$ cat config.mk
export PLATFORM = asap7
export DESIGN_NAME = mem_bus_if
export DESIGN_NICKNAME = d
export VERILOG_FILES = /design/src/rtl/mem_bus_pkg.sv /design/src/rtl/bus_timeout_ctr.sv /design/src/rtl/mem_bus_if.sv
export SDC_FILE = /design/constraint.sdc
export NUM_CORES = 1
export LEC_CHECK = 0
export ABC_AREA = 1
export BUFFER_PORTS_ARGS = -buffer_cell BUFx2_ASAP7_75t_R
export CAP_MARGIN = 20
export CORE_MARGIN = 1
export CORE_UTILIZATION = 32
export CORNER = BC
export CTS_BUF_LIST = BUFx4_ASAP7_75t_R BUFx8_ASAP7_75t_R
export CTS_CLUSTER_DIAMETER = 15
export DETAILED_ROUTE_END_ITERATION = 12
export HOLD_SLACK_MARGIN = 8.0
export SLEW_MARGIN = 0
export SYNTH_ARGS = -nofsm -noshare
export SYNTH_HDL_FRONTEND = slang
export SYNTH_SLANG_ARGS = --single-unit
$ cat constraint.sdc
# times in ps, capacitances in fF
create_clock -name clk -period 219 [get_ports clk]
set_input_delay 10.95 -clock clk [delete_from_list [all_inputs] [get_ports clk]]
set_output_delay 10.95 -clock clk [all_outputs]
set_load 5 [all_outputs]
$ cat src/rtl/mem_bus_pkg.sv
// Shared types and constants for the multicycle core's memory-side bus interface.
package mem_bus_pkg;

    typedef enum logic [1:0] {
        IDLE  = 2'd0,
        REQ   = 2'd1,
        DONE  = 2'd2,
        ERROR = 2'd3
    } mem_state_t;

    localparam int         MEM_TIMEOUT_DEFAULT = 255;
    localparam logic [1:0] MEM_ALIGN_MASK      = 2'b11;

    // Word accesses only: any set byte-offset bit makes the access illegal.
    function automatic logic is_word_aligned(input logic [1:0] adr_lsb);
        return (adr_lsb & MEM_ALIGN_MASK) == 2'b00;
    endfunction

endpackage

$ cat src/rtl/bus_timeout_ctr.sv
// Wait-state counter for an outstanding bus request; flags the last permitted cycle.
module bus_timeout_ctr #(
    parameter int TIMEOUT = 255
) (
    input  logic clk,
    input  logic reset,
    input  logic i_clr,
    input  logic i_en,
    output logic o_tc
);

    localparam int             W      = $clog2(TIMEOUT + 1);
    localparam logic [W-1:0]   TC_VAL = W'(TIMEOUT - 1);

    logic [W-1:0] r_cnt;

    // The FSM leaves REQ on the terminal count, so the counter never wraps.
    always_ff @(posedge clk) begin
        if (!reset) begin
            r_cnt <= '0;
        end else if (i_clr) begin
            r_cnt <= '0;
        end else if (i_en) begin
            r_cnt <= r_cnt + W'(1);
        end
    end

    assign o_tc = (r_cnt == TC_VAL);

endmodule

$ cat src/rtl/mem_bus_if.sv
// Converts the datapath's one-access-per-state memory port into a req/ack bus
// with wait states, stalling the controller and flagging aborted accesses.
module mem_bus_if
    import mem_bus_pkg::*;
#(
    parameter int TIMEOUT = MEM_TIMEOUT_DEFAULT
) (
    input  logic        clk,
    input  logic        reset,
    input  logic        MemRead,
    input  logic        MemWrite,
    input  logic [31:0] Adr,
    input  logic [31:0] WriteData,
    output logic [31:0] ReadData,
    output logic        Stall,
    output logic        Err,
    output logic        bus_req,
    output logic        bus_we,
    output logic [31:0] bus_addr,
    output logic [31:0] bus_wdata,
    input  logic [31:0] bus_rdata,
    input  logic        bus_ack,
    input  logic        bus_err,
    output mem_state_t  o_dbg_state
);

    mem_state_t  r_state;
    mem_state_t  w_next;
    logic [31:0] r_addr;
    logic [31:0] r_wdata;
    logic        r_we;
    logic [31:0] r_rdata;

    logic w_any_req;
    logic w_legal;
    logic w_accept;
    logic w_ctr_en;
    logic w_ctr_clr;
    logic w_tc;
    logic w_capture;

    assign w_any_req = MemRead | MemWrite;
    assign w_legal   = (MemRead ^ MemWrite) & is_word_aligned(Adr[1:0]);

    bus_timeout_ctr #(
        .TIMEOUT (TIMEOUT)
    ) u_timeout (
        .clk   (clk),
        .reset (reset),
        .i_clr (w_ctr_clr),
        .i_en  (w_ctr_en),
        .o_tc  (w_tc)
    );

    always_ff @(posedge clk) begin
        if (!reset) begin
            r_state <= IDLE;
        end else begin
            r_state <= w_next;
        end
    end

    always_comb begin
        w_next    = r_state;
        w_accept  = 1'b0;
        w_ctr_en  = 1'b0;
        w_ctr_clr = 1'b0;
        case (r_state)
            IDLE: begin
                w_ctr_clr = 1'b1;
                if (w_legal) begin
                    w_accept = 1'b1;
                    w_next   = REQ;
                end else if (w_any_req) begin
                    w_next = ERROR;
                end
            end
            REQ: begin
                if (bus_ack) begin
                    w_next = bus_err ? ERROR : DONE;
                end else begin
                    w_ctr_en = 1'b1;
                    if (w_tc) begin
                        w_next = ERROR;
                    end
                end
            end
            // The controller still holds its request while it advances out of DONE.
            DONE:    w_next = IDLE;
            ERROR:   w_next = IDLE;
            default: w_next = IDLE;
        endcase
    end

    // Bus-facing address/data come only from these registers, never live inputs.
    always_ff @(posedge clk) begin
        if (!reset) begin
            r_addr  <= '0;
            r_wdata <= '0;
            r_we    <= 1'b0;
        end else if (w_accept) begin
            r_addr  <= Adr;
            r_wdata <= WriteData;
            r_we    <= MemWrite;
        end
    end

    assign w_capture = (r_state == REQ) & bus_ack & ~bus_err & ~r_we;

    always_ff @(posedge clk) begin
        if (!reset) begin
            r_rdata <= '0;
        end else if (w_capture) begin
            r_rdata <= bus_rdata;
        end
    end

    assign bus_req     = (r_state == REQ);
    assign bus_we      = (r_state == REQ) & r_we;
    assign bus_addr    = r_addr;
    assign bus_wdata   = r_wdata;
    assign ReadData    = r_rdata;
    assign Err         = (r_state == ERROR);
    assign Stall       = ((r_state == IDLE) & w_any_req) | (r_state == REQ);
    assign o_dbg_state = r_state;

endmodule

* Word level (Yosys, flattened, before mapping) *
Index checks and enable logic that the tools add are counted.

storage, ports and cells
  output and inout port bits = 102
  input bits = 102
  register bits after elaboration = 107
  word-level logic and storage cells = 41

operators by class
  bitwise gates (word level) = 12
  equal/unequal tests = 6
  $add $sub $neg = 1
  reductions and logical operators = 5
  muxes and demuxes = 11

operators with widths
  cell                 number
  $add 8x1->8 const B  1
  $eq 8x8->1 const B   1
  $mux 2               4
  $and 1x1->1          6
  $mux 1               6
  $pmux 2 s3           1
  $eq 2x2->1 const B   2
  $logic_not 2->1      2
  $reduce_or 2->1      2
  $ne 3x1->1 const B   1
  $ne 3x3->1 const B   1
  $not 1->1            3
  $eq 2x1->1 const B   1
  $or 1x1->1           2
  $reduce_and 2->1     1
  $xor 1x1->1          1

* Longest topological paths before layout *
Gate-level depths: netlist (run 1).

  depth after elaboration = 4
  mapped depth = 10
  gate-level depth less buffers = 7

* By module *
From an unflattened synthesis (run 1), not the netlist that was laid out.

unflattened totals
  cell total of the unflattened synthesis = 614
  area total of the unflattened synthesis = 86.051 µm²

modules (own cells, without submodules)
  module           area an instance (µm²)  seq. area each (µm²)  cells an instance  times used
  mem_bus_if       79.140                  28.868                564                1
  bus_timeout_ctr  6.911                   2.333                 50                 1

* Worst setup path before layout (run 1) *
No wires, ideal clock.

  kind = reg-to-reg
  from = register r_state[0] (netlist: o_dbg_state[0])
  to = register r_addr[0] (netlist: bus_addr[0])
  path slack = 35.6 ps
  period minus slack after synthesis = 183.4 ps
  buffers on the path = 3
  stages on the path, launching flop included = 10
  data arrival time = 168.2 ps
  setup time = 15.1 ps
  required time = 203.9 ps
  cell sequence = DFFHQNx1 BUFx3 INVx5 NOR3x2 NAND2x2 NOR2x2 INVx2 BUFx6f BUFx6f AND3x4

on the way
  cells in the longest elaborated chain, start to end = 2

ends and longest elaborated chain
  element                   line               RTL
  start: declaration        mem_bus_if.sv:27   mem_state_t r_state;
  start signal: assignment  mem_bus_if.sv:59   r_state <= w_next;
  $logic_not 2->1           mem_bus_if.sv:68   case (r_state)
  $mux 1                    mem_bus_if.sv:68
  end signal: assignment    mem_bus_if.sv:102  r_addr <= Adr;
  end: declaration          mem_bus_if.sv:29   logic [31:0] r_addr;

No other way between the ends.
A chain may end at the register's enable or synchronous reset.

* Worst setup path after layout (run 1) *
  from = register r_state[0] (netlist: o_dbg_state[0])
  to = register r_rdata[21] (netlist: ReadData[21])

on the way
  cells in the longest elaborated chain, start to end = 4

ends and longest elaborated chain
  element                   line               RTL
  $eq 2x1->1                mem_bus_if.sv:108  assign w_capture = (r_state == REQ) & bus_ack & ~bus_err & ~r_we;
  $and 1x1->1 (3 in a row)  mem_bus_if.sv:108
  end signal: assignment    mem_bus_if.sv:114  r_rdata <= bus_rdata;
  end: declaration          mem_bus_if.sv:32   logic [31:0] r_rdata;

No other way between the ends.

==> impl_metrics.yaml, run 1 <==
run_status:
  status: "finished, final reports clean"
setup_path:
  timing.critical_path.fanout_max: 30
  path_buf_inv: 4
  rr_worst_depth: 9
  worstPathArrival_ps: 261
  path_common_cell: "BUFx2"
  slowest_stage: "DFFHQNx1"
  crit_type: "reg2reg"
  r2r-start: "o_dbg_state[0]$_SDFFE_PN0P_"
  max_stage_delay_ps: 51
  critPathRequiredTime_ps: 263
  end_kind: "flop"
  crit_cells: 9
  path_delay_family: "buffers and inverters"
  cp-startpoint: "o_dbg_state[0]$_SDFFE_PN0P_"
  worstSetupStartpointType: "flop"
  path_cells: "BUFx3 -> NOR2x1 -> NAND2x1 -> OR2x2 -> BUFx6f -> OAI21x1 -> BUFx2 -> AOI21x1 -> BUFx2"
synthesis:
  yosysWarnings: 1
  synth_seq_cells: 107
  synthesis.nets: 654
  synth_cells: 552
  synth_cell_types: 26
  synth_area_um2: 71.0
  avgSynthCellArea_um2: 0.129
  ys_seq_area_frac: 0.439
drt:
  viasPerCell: 5.39
  vias: 6593
  drc: 0
  final_antenna_net_count: 0
  routed_wl_um: 1830
  drtPass1Iterations: 4
  drt_iter0_markers: 60
  wl_per_cell_um: 1.50
clocking:
  clockBufferDepth: 2
  root_buffer: "BUFx4"
  cts_setup_buffers: 0
  clk_latency_ps: 51
  cts.clk_slew.worst_paths_ps: 24
  cts_tree: "built"
  cts_sinks: 107
  cts_max_level: 3
  cts_made_buffers: 9
layout:
  stdcell_area_um2: 116
  n_antenna_cell: 0
  fill_cells: 1079
  drive_gt1_frac: 0.551
  syn_to_final_growth_pct: 62.9
  nets: 1213
global_routing:
  grt_pass1_wl_um: 2670
  grt_overflow_total: 0
  grt_max_degree: 64
  track_usage: 0.0716
  grt_pass1_vias: 5838
die:
  die_w_um: 16.9
  dieHeight_um: 16.9
  dieArea_um2: 286
  num_rows: 54
  initial_core_util: 0.328
  design.core.area_um2: 217
  pin_count: 204
timing:
  maxSlewHeadroom: 0.129
  tightest_slew_ps: 279
  grt_setup_unrepaired: "no"
  max_freq_mhz: 4590
  hold_violations: 0
  min_period_ps: 218
  tns_ps: 0
  post-route-period-util: 0.995
  setup_viol: 0
  slew_violations: 0
  worst_clock_skew_ps: 4.01
job:
  cap_viol_max_count: 0
placed_design:
  routabilityCongestion: 0.529
  dp_hpwl_um: 1170
  port-buffer-count: 203
  placed_cell_area_um2: 87.4
power:
  vdd_drop_max_mv: 5.11
  powerDensity_nw_per_um2: 13800
  finalPower_mw: 1.60
  p_leak_nw: 74.2
worst_hold_path:
  hold-path-cell-count: 6
  hold_class: "in2reg"
  hold_path_startpoint: "Adr[2]"
[worst paths after layout]
kind                                                        end  slack, ps
worst min-delay path                   bus_addr[2]$_SDFFE_PN0P_          8
worst min register to register  u_timeout.r_cnt[3]$_SDFFE_PP0P_         37
worst max-delay path                  ReadData[21]$_SDFFE_PN0P_          1
worst max register to register        ReadData[21]$_SDFFE_PN0P_          1
[what timing repair did]
action | in CTS | in global routing
endpoints found under the setup margin | 0 | 4
hold buffers | 176 | 186
endpoints found under the hold margin | 101 | 56
gates resized for setup | 0 | 1
[placed cells by master, fill, tap and decap left out, types with 5 or more instances in the layout]
cell type / count
BUFx2: 565
BUFx4: 9
AOI21x1: 97
NOR2x1: 12
BUFx6f: 7
BUFx3: 8
INVx1: 105
OAI21x1: 34
NAND2x1: 131
AO21x1: 5
DFFHQNx1: 107
[synthesized netlist by cell type, drive strengths merged]
library cell    n  area, um2
XOR2            1      0.160
NAND2         132       11.6
BUF            32       3.37
INV           109       4.88
OAI21          34       3.97
NOR2           13       1.20
AO21            5      0.437
DFFHQN        107       31.2
NAND3           4      0.642
AOI21          97       11.3
AND3            5      0.671
OA21            1      0.102
NOR3            3      0.612
OA211           3      0.350
AND2            1     0.0875
OR4             1      0.102
OR2             4      0.350
[worst min-delay path, stage by stage]
cell and delay [ps]:
BUFx2 10, BUFx2 12, BUFx2 12, NAND2x1 7
BUFx2 13, AOI21x1 6
[power breakdown]
part	internal, mW	switching, mW
clock	0.122	0.274
sequential	0.774	0.0153
combinational	0.203	0.213
[through the flow]
stage / util / hold slack, ps / std cells / setup WS [ps]
after global routing: 0.534 / 7.09 / 1223 / 0.0788
after floorplan: - / 13.4 / 552 / 35.6
final: 0.534 / 8.45 / 1223 / 1.16
after detailed placement: 0.404 / 27.4 / 846 / 20.8
after CTS: 0.472 / -28.0 / 1037 / 5.99
after global placement: 0.404 / 27.1 / 846 / 21.5
[sequential cells by signal, summed over array words and instances (netlist names)]
name and cells:
ReadData 32, bus_addr 32, u_timeout.r_cnt 8, r_we 1
bus_wdata 32, o_dbg_state 2
[kinds of logic after synthesis]
group | count (synthesis) | share of synthesized area
and+or+nand+nor | 163 | 0.215
buffers and inverters | 141 | 0.116
AOI/OAI and AO/OA | 140 | 0.228
DFF | 107 | 0.439
xor gates and xnor gates | 1 | 0.00226
[cell type report]
class                           instances  area, um2  area share
Clock inverter                          6       1.02     0.00882
Clock buffer                            9      0.919     0.00794
Tap cell                              108       3.15      0.0272
Inverter                              109       4.91      0.0425
Timing Repair Buffer                  580       42.9       0.371
Multi-Input combinational cell        304       31.6       0.273
Sequential cell                       107       31.2       0.270
[metal layers]
layer	wire [um]	global-route usage	vias to the layer above
M1	-	-	2791
M7	0	0	-
M4	147	0.0304	149
M2	634	0.137	3337
M6	0	0	0
M5	123	0.0312	0
M3	926	0.151	316
Power figures use the tool's default switching activity.
==> run 2: changes to the inputs <==
--- a/config.mk
+++ b/config.mk
@@ -8,6 +8,7 @@
 export ABC_AREA = 1
 export BUFFER_PORTS_ARGS = -buffer_cell BUFx2_ASAP7_75t_R
 export CAP_MARGIN = 20
+export CORE_ASPECT_RATIO = 1.5
 export CORE_MARGIN = 1
 export CORE_UTILIZATION = 32
 export CORNER = BC
==> run 2 against run 1 <==
Wire length is 0.66% higher; hold slack better by 0.66 ps; register-to-register slack better by 8 ps; largest cell class unchanged; highest routed layer unchanged.
==> impl_metrics.yaml, run 2 (same netlist as run 1, synthesis figures left out) <==
timing:
  maxSlewHeadroom: 0.628
  tns_ps: 0
  worst_clock_skew_ps: 3.29
  slew_violations: 0
  grt_setup_unrepaired: "no"
  max_freq_mhz: 4760
  post-route-period-util: 0.958
  tightest_slew_ps: 119
  setup_viol: 0
  min_period_ps: 210
  hold_violations: 0
setup_path:
  end_kind: "flop"
  timing.critical_path.fanout_max: 13
  worstPathArrival_ps: 254
  critPathRequiredTime_ps: 263
  crit_type: "reg2reg"
  worstSetupStartpointType: "flop"
global_routing:
  track_usage: 0.0741
  grt_pass1_wl_um: 2720
  grt_overflow_total: 0
  grt_max_degree: 54
  grt_pass1_vias: 5925
placed_design:
  dp_hpwl_um: 1170
  port-buffer-count: 203
  routabilityCongestion: 0.534
  placed_cells: 871
drt:
  wl_per_cell_um: 1.46
  drt_iter0_markers: 98
  viasPerCell: 5.18
  drc: 0
  routed-wl-m4_um: 184
  drtPass1Iterations: 3
  m2_length_um: 639
  vias: 6543
  routed_wl_um: 1840
  final_antenna_net_count: 0
  wl_m3_um: 926
layout:
  drive_gt1_frac: 0.556
  final_common_cell: "BUFx2"
  syn_to_final_growth_pct: 64.6
  nets: 1226
  n_antenna_cell: 0
  post-route-util: 0.535
  final_cells: 1262
  layout_common_cells: "579 x BUFx2, 131 x NAND2x1, 107 x DFFHQNx1, 105 x INVx1, 97 x AOI21x1"
die:
  die_w_um: 14.2
  num_rows: 67
  dieArea_um2: 287
  design.core.area_um2: 219
  dieHeight_um: 20.2
  initial_core_util: 0.325
  pin_count: 204
power:
  swShare: 0.297
  p_leak_nw: 74.8
  powerDensity_nw_per_um2: 13700
  finalPower_mw: 1.61
  power.share.clock: 0.249
  power.internal_mw: 1.13
  p_sw_mw: 0.478
  vdd_drop_max_mv: 4.52
  seqPwrFrac: 0.492
  combPwrFrac: 0.260
worst_hold_path:
  hold_class: "in2reg"
clocking:
  cts_max_level: 3
  root_buffer: "BUFx4"
  cts_tree: "built"
  clk_latency_ps: 51
  cts.clk_slew.worst_paths_ps: 22
  cts_made_buffers: 9
  cts_resized: 0
  clockBufferDepth: 2
  cts_sinks: 107
job:
  cap_viol_max_count: 0
run_status:
  status: "finished, final reports clean"
-- run 2: cell count changes in the layout (fill, tap and decap cells not counted) --
| cell | before | now |
|---|---|---|
| BUFx6f | 7 | 6 |
| INVx2 | 1 | 3 |
| CKINVDCx6p67 | 1 | 0 |
| BUFx8 | 0 | 2 |
| CKINVDCx5p33 | 1 | 0 |
| BUFx2 | 565 | 579 |
| INVx4 | 3 | 1 |
-- run 2: area by class of cell --
cell class              count  area (um2)
inverters                 109        4.90
well taps                 134        3.91
fillers                  1091         102
flip-flops and latches    107        31.2
repair buffers            593        43.8
clock inverters             4       0.306
multi-input cells         304        31.6
clock buffers              11        1.27
-- run 2: path summary, 6_finish.rpt --
kind / start / to / slack, ps / cells after the start
setup / recovery: o_dbg_state[0]$_SDFFE_PN0P_ / bus_wdata[29]$_SDFFE_PN0P_ / 9 / 9
hold / removal: WriteData[15] / bus_wdata[15]$_SDFFE_PN0P_ / 9 / 6
setup reg to reg: o_dbg_state[0]$_SDFFE_PN0P_ / bus_wdata[29]$_SDFFE_PN0P_ / 9 / 9
hold reg to reg: u_timeout.r_cnt[3]$_SDFFE_PP0P_ / u_timeout.r_cnt[3]$_SDFFE_PP0P_ / 37 / 1
-- run 2: worst max-delay path: stages (launching register included) --
cell      delay (ps)
DFFHQNx1          49
INVx5             13
NOR3x2            11
NAND2x2           12
NOR2x2            11
INVx2             24
BUFx3             34
NAND2x1           12
AOI21x1           10
BUFx2             17
-- run 2: metal layers --
layer,vias up,track usage,share of wire
M1,2817,-,-
M2,3319,0.140,0.35
M3,309,0.150,0.50
M4,98,0.0400,0.10
M5,0,0.0333,0.050
M6,0,0,0
M7,-,0,0
-- run 2: what timing repair did --
item	CTS	global route
hold buffers	180	196
setup buffers	0	0
hold endpoints to repair	101	55
-- run 2: per-stage QoR --
| step | setup slack (ps) | hold WS [ps] | area [um2] |
|---|---|---|---|
| after detailed placement | 27.2 | 27.7 | 88.0 |
| after CTS | 11.4 | -28.3 | 103 |
| final | 9.09 | 9.11 | 117 |
| after global routing | 1.21 | 7.30 | 117 |
| after floorplan | 35.6 | 13.4 | 71.0 |
| after global placement | 30.0 | 27.3 | 88.0 |
-- run 2: power groups by stage --
stage	Clock [mW]	Sequential (mW)	Combinational (mW)
5_1_grt	0.428	0.791	0.435
4_1_cts	0.410	0.789	0.354
3_5_place_dp	0	0.820	0.288
2_1_floorplan	0	0.817	0.199
3_3_place_gp	0	0.819	0.288
6_report	0.399	0.789	0.417
==> run 3: changes to the inputs <==
--- a/config.mk
+++ b/config.mk
@@ -19,4 +19,6 @@
 export SLEW_MARGIN = 0
 export SYNTH_ARGS = -nofsm -noshare
 export SYNTH_HDL_FRONTEND = slang
+export SYNTH_HIERARCHICAL = 1
+export SYNTH_MINIMUM_KEEP_SIZE = 0
 export SYNTH_SLANG_ARGS = --single-unit
==> run 3 against run 2 <==
Cell area is 12% higher; first-iteration DRC count fell by 32%; count of clock-buffer cells in the layout stayed put; sequential share of layout area decreased by 2.8 points; power is 6.3% higher; via count rose by 13%; largest cell class unchanged; largest power group unchanged; highest routed layer unchanged.
==> impl_metrics.yaml, run 3 <==
clocking:
  cts_made_buffers: 9
  cts_tree: "built"
  cts_max_level: 3
  clockBufferDepth: 2
  cts.clk_slew.worst_paths_ps: 23
  clk_latency_ps: 51
  cts_sinks: 107
  cts_setup_buffers: 0
  root_buffer: "BUFx4"
layout:
  layout_common_cells: "556 x BUFx2, 109 x INVx1, 107 x DFFHQNx1, 98 x OAI21x1, 97 x AOI21x1"
  n_antenna_cell: 0
  final_common_cell: "BUFx2"
  post-route-util: 0.491
  nets: 1265
  fill_cells: 1295
  regArea_um2: 31.2
  final_cells: 1316
  syn_to_final_growth_pct: 52.0
  multi_input_area_um2: 43.9
  drive_gt1_frac: 0.541
placed_design:
  pre_cts_slack_ps: 31.1
  routabilityCongestion: 0.542
  dp_hpwl_um: 1510
  port-buffer-count: 203
  placed_cells: 947
die:
  initial_core_util: 0.323
  dieHeight_um: 22.1
  num_rows: 74
  die_w_um: 15.4
  design.core.area_um2: 266
  dieArea_um2: 340
  pin_count: 204
setup_path:
  slowest_stage: "DFFHQNx1"
  r2r_slack_ps: 12
  cp-startpoint: "o_dbg_state[1]$_SDFFE_PN0P_"
  rr_endpoint: "bus_wdata[20]$_SDFFE_PN0P_"
  r2r-start: "o_dbg_state[1]$_SDFFE_PN0P_"
  path_cells: "BUFx3 -> NAND2x2 -> NOR2x2 -> BUFx6f -> NAND3x1 -> BUFx2 -> AOI21x1 -> BUFx2"
  critPathRequiredTime_ps: 269
  critPathCapture: "bus_wdata[20]$_SDFFE_PN0P_"
  crit_type: "reg2reg"
  end_kind: "flop"
  timing.critical_path.fanout_max: 24
  max_stage_delay_ps: 46
  worstPathArrival_ps: 257
  worstSetupStartpointType: "flop"
  rr_worst_depth: 8
  path_common_cell: "BUFx2"
synthesis:
  ys_seq_area_frac: 0.363
  synth.most_common_cell: "INVx1"
  synth_area_leaders: "DFFHQNx1 36%, NAND3x1 18%, OAI21x1 13%, AOI21x1 13%, INVx1 5.6%"
  synthArstFlopShare: 0
  synth_cells: 614
  synth_area_um2: 86.1
  synthesis.nets: 716
  ys.flop_type: "DFFHQNx1"
  synth_commonest_cells: "110 x INVx1, 107 x DFFHQNx1, 98 x OAI21x1, 97 x AOI21x1, 95 x NAND3x1"
  avgSynthCellArea_um2: 0.140
  synth_top_area_share: 0.363
  yosysWarnings: 33
  synth_cell_types: 28
  synth_seq_cells: 107
  synth_top_cell_by_area: "DFFHQNx1"
drt:
  routed_wl_um: 2200
  final_antenna_net_count: 0
  wl_per_cell_um: 1.67
  drtPass1Iterations: 3
  drt_iter0_markers: 67
  viasPerCell: 5.64
  drc: 0
  vias: 7419
timing:
  tightest_slew_ps: 98.7
  slew_violations: 0
  grt_setup_unrepaired: "no"
  holdWs_ps: 11.7
  fin_ws_ps: 12.4
  setup_viol: 0
  tns_ps: 0
  maxSlewHeadroom: 0.692
  max_freq_mhz: 4840
  hold_violations: 0
  min_period_ps: 207
  post-route-period-util: 0.944
  worst_clock_skew_ps: 3.78
worst_hold_path:
  hold_class: "in2reg"
power:
  vdd_drop_max_mv: 4.03
  powerDensity_nw_per_um2: 13000
  p_leak_nw: 85.7
run_status:
  status: "finished, final reports clean"
global_routing:
  grt_overflow_total: 0
  track_usage: 0.0759
  grt_pass1_wl_um: 3250
  grt_pass1_vias: 6809
  grt_max_degree: 33
job:
  cap_viol_max_count: 0
run 3: cell types whose count changed in the layout (fill, tap and decap cells not counted), moves of 4 or more:
cell / before / now
BUFx2: 579 / 556
BUFx3: 8 / 14
BUFx6f: 6 / 19
INVx1: 105 / 109
NAND2x1: 131 / 7
NAND2x2: 1 / 5
NAND3x1: 4 / 95
NOR2x2: 1 / 8
OAI21x1: 34 / 98
OR2x2: 4 / 0
run 3: final cells by class:
type                            count  share of cell area
Sequential cell                   107               0.238
Clock inverter                      5             0.00256
Clock buffer                       11             0.00914
Multi-Input combinational cell    339               0.336
Inverter                          117              0.0407
Timing Repair Buffer              589               0.340
Tap cell                          148              0.0330
run 3: routing by layer:
metal  track usage  routed length (um)  vias to the layer above
M7               0                   0                        -
M3           0.168                1180                      306
M4          0.0256                 153                      119
M5          0.0309                 103                        0
M1               -                   -                     3084
M2           0.143                 756                     3910
M6               0                   0                        0
run 3: metrics by stage:
step           area, um2  total power [mW]
6_report             131              1.71
2_1_floorplan       86.1              1.15
3_5_place_dp         104              1.24
5_1_grt              131              1.76
3_3_place_gp         104              1.24
4_1_cts              119              1.67
run 3: worst min-delay path by stage:
| stage | start | to | slack [ps] | depth (start not counted) |
|---|---|---|---|---|
| 2_1_floorplan | reset | bus_addr[0]$_SDFFE_PN0P_ | 11 | 1 |
| 4_1_cts | bus_rdata[3] | ReadData[3]$_SDFFE_PN0P_ | -27 | 3 |
| 3_3_place_gp | Adr[15] | bus_addr[15]$_SDFFE_PN0P_ | 31 | 3 |
| 5_1_grt | WriteData[23] | bus_wdata[23]$_SDFFE_PN0P_ | 8 | 6 |
| 6_report | WriteData[23] | bus_wdata[23]$_SDFFE_PN0P_ | 12 | 6 |
| 3_5_place_dp | Adr[19] | bus_addr[19]$_SDFFE_PN0P_ | 31 | 3 |
run 3: repair_timing:
item                      in CTS  in global routing
resized for setup              0                  0
hold buffers                 193                160
hold endpoints to repair     103                 56
run 3: where the power goes:
| part | internal, mW | switching, mW | leakage (nW) |
|---|---|---|---|
| combinational | 0.213 | 0.324 | 67.0 |
| sequential | 0.766 | 0.00869 | 17.6 |
| clock | 0.140 | 0.255 | 1.13 |
run 3: cell families after synthesis:
group / after synthesis / share of synthesized area
AOI/OAI and AO/OA: 200 / 0.271
buffers and inverters: 168 / 0.128
and+or+nand+nor: 139 / 0.239
DFF: 107 / 0.363
run 3: worst max-delay path: cells and delay by family, from the launching register on:
kind                   cells  cell delay (ps)
AND/OR/NAND/NOR            3               56
AO/OA/AOI/OAI              1                7
flip-flops                 1               46
buffers and inverters      4               77
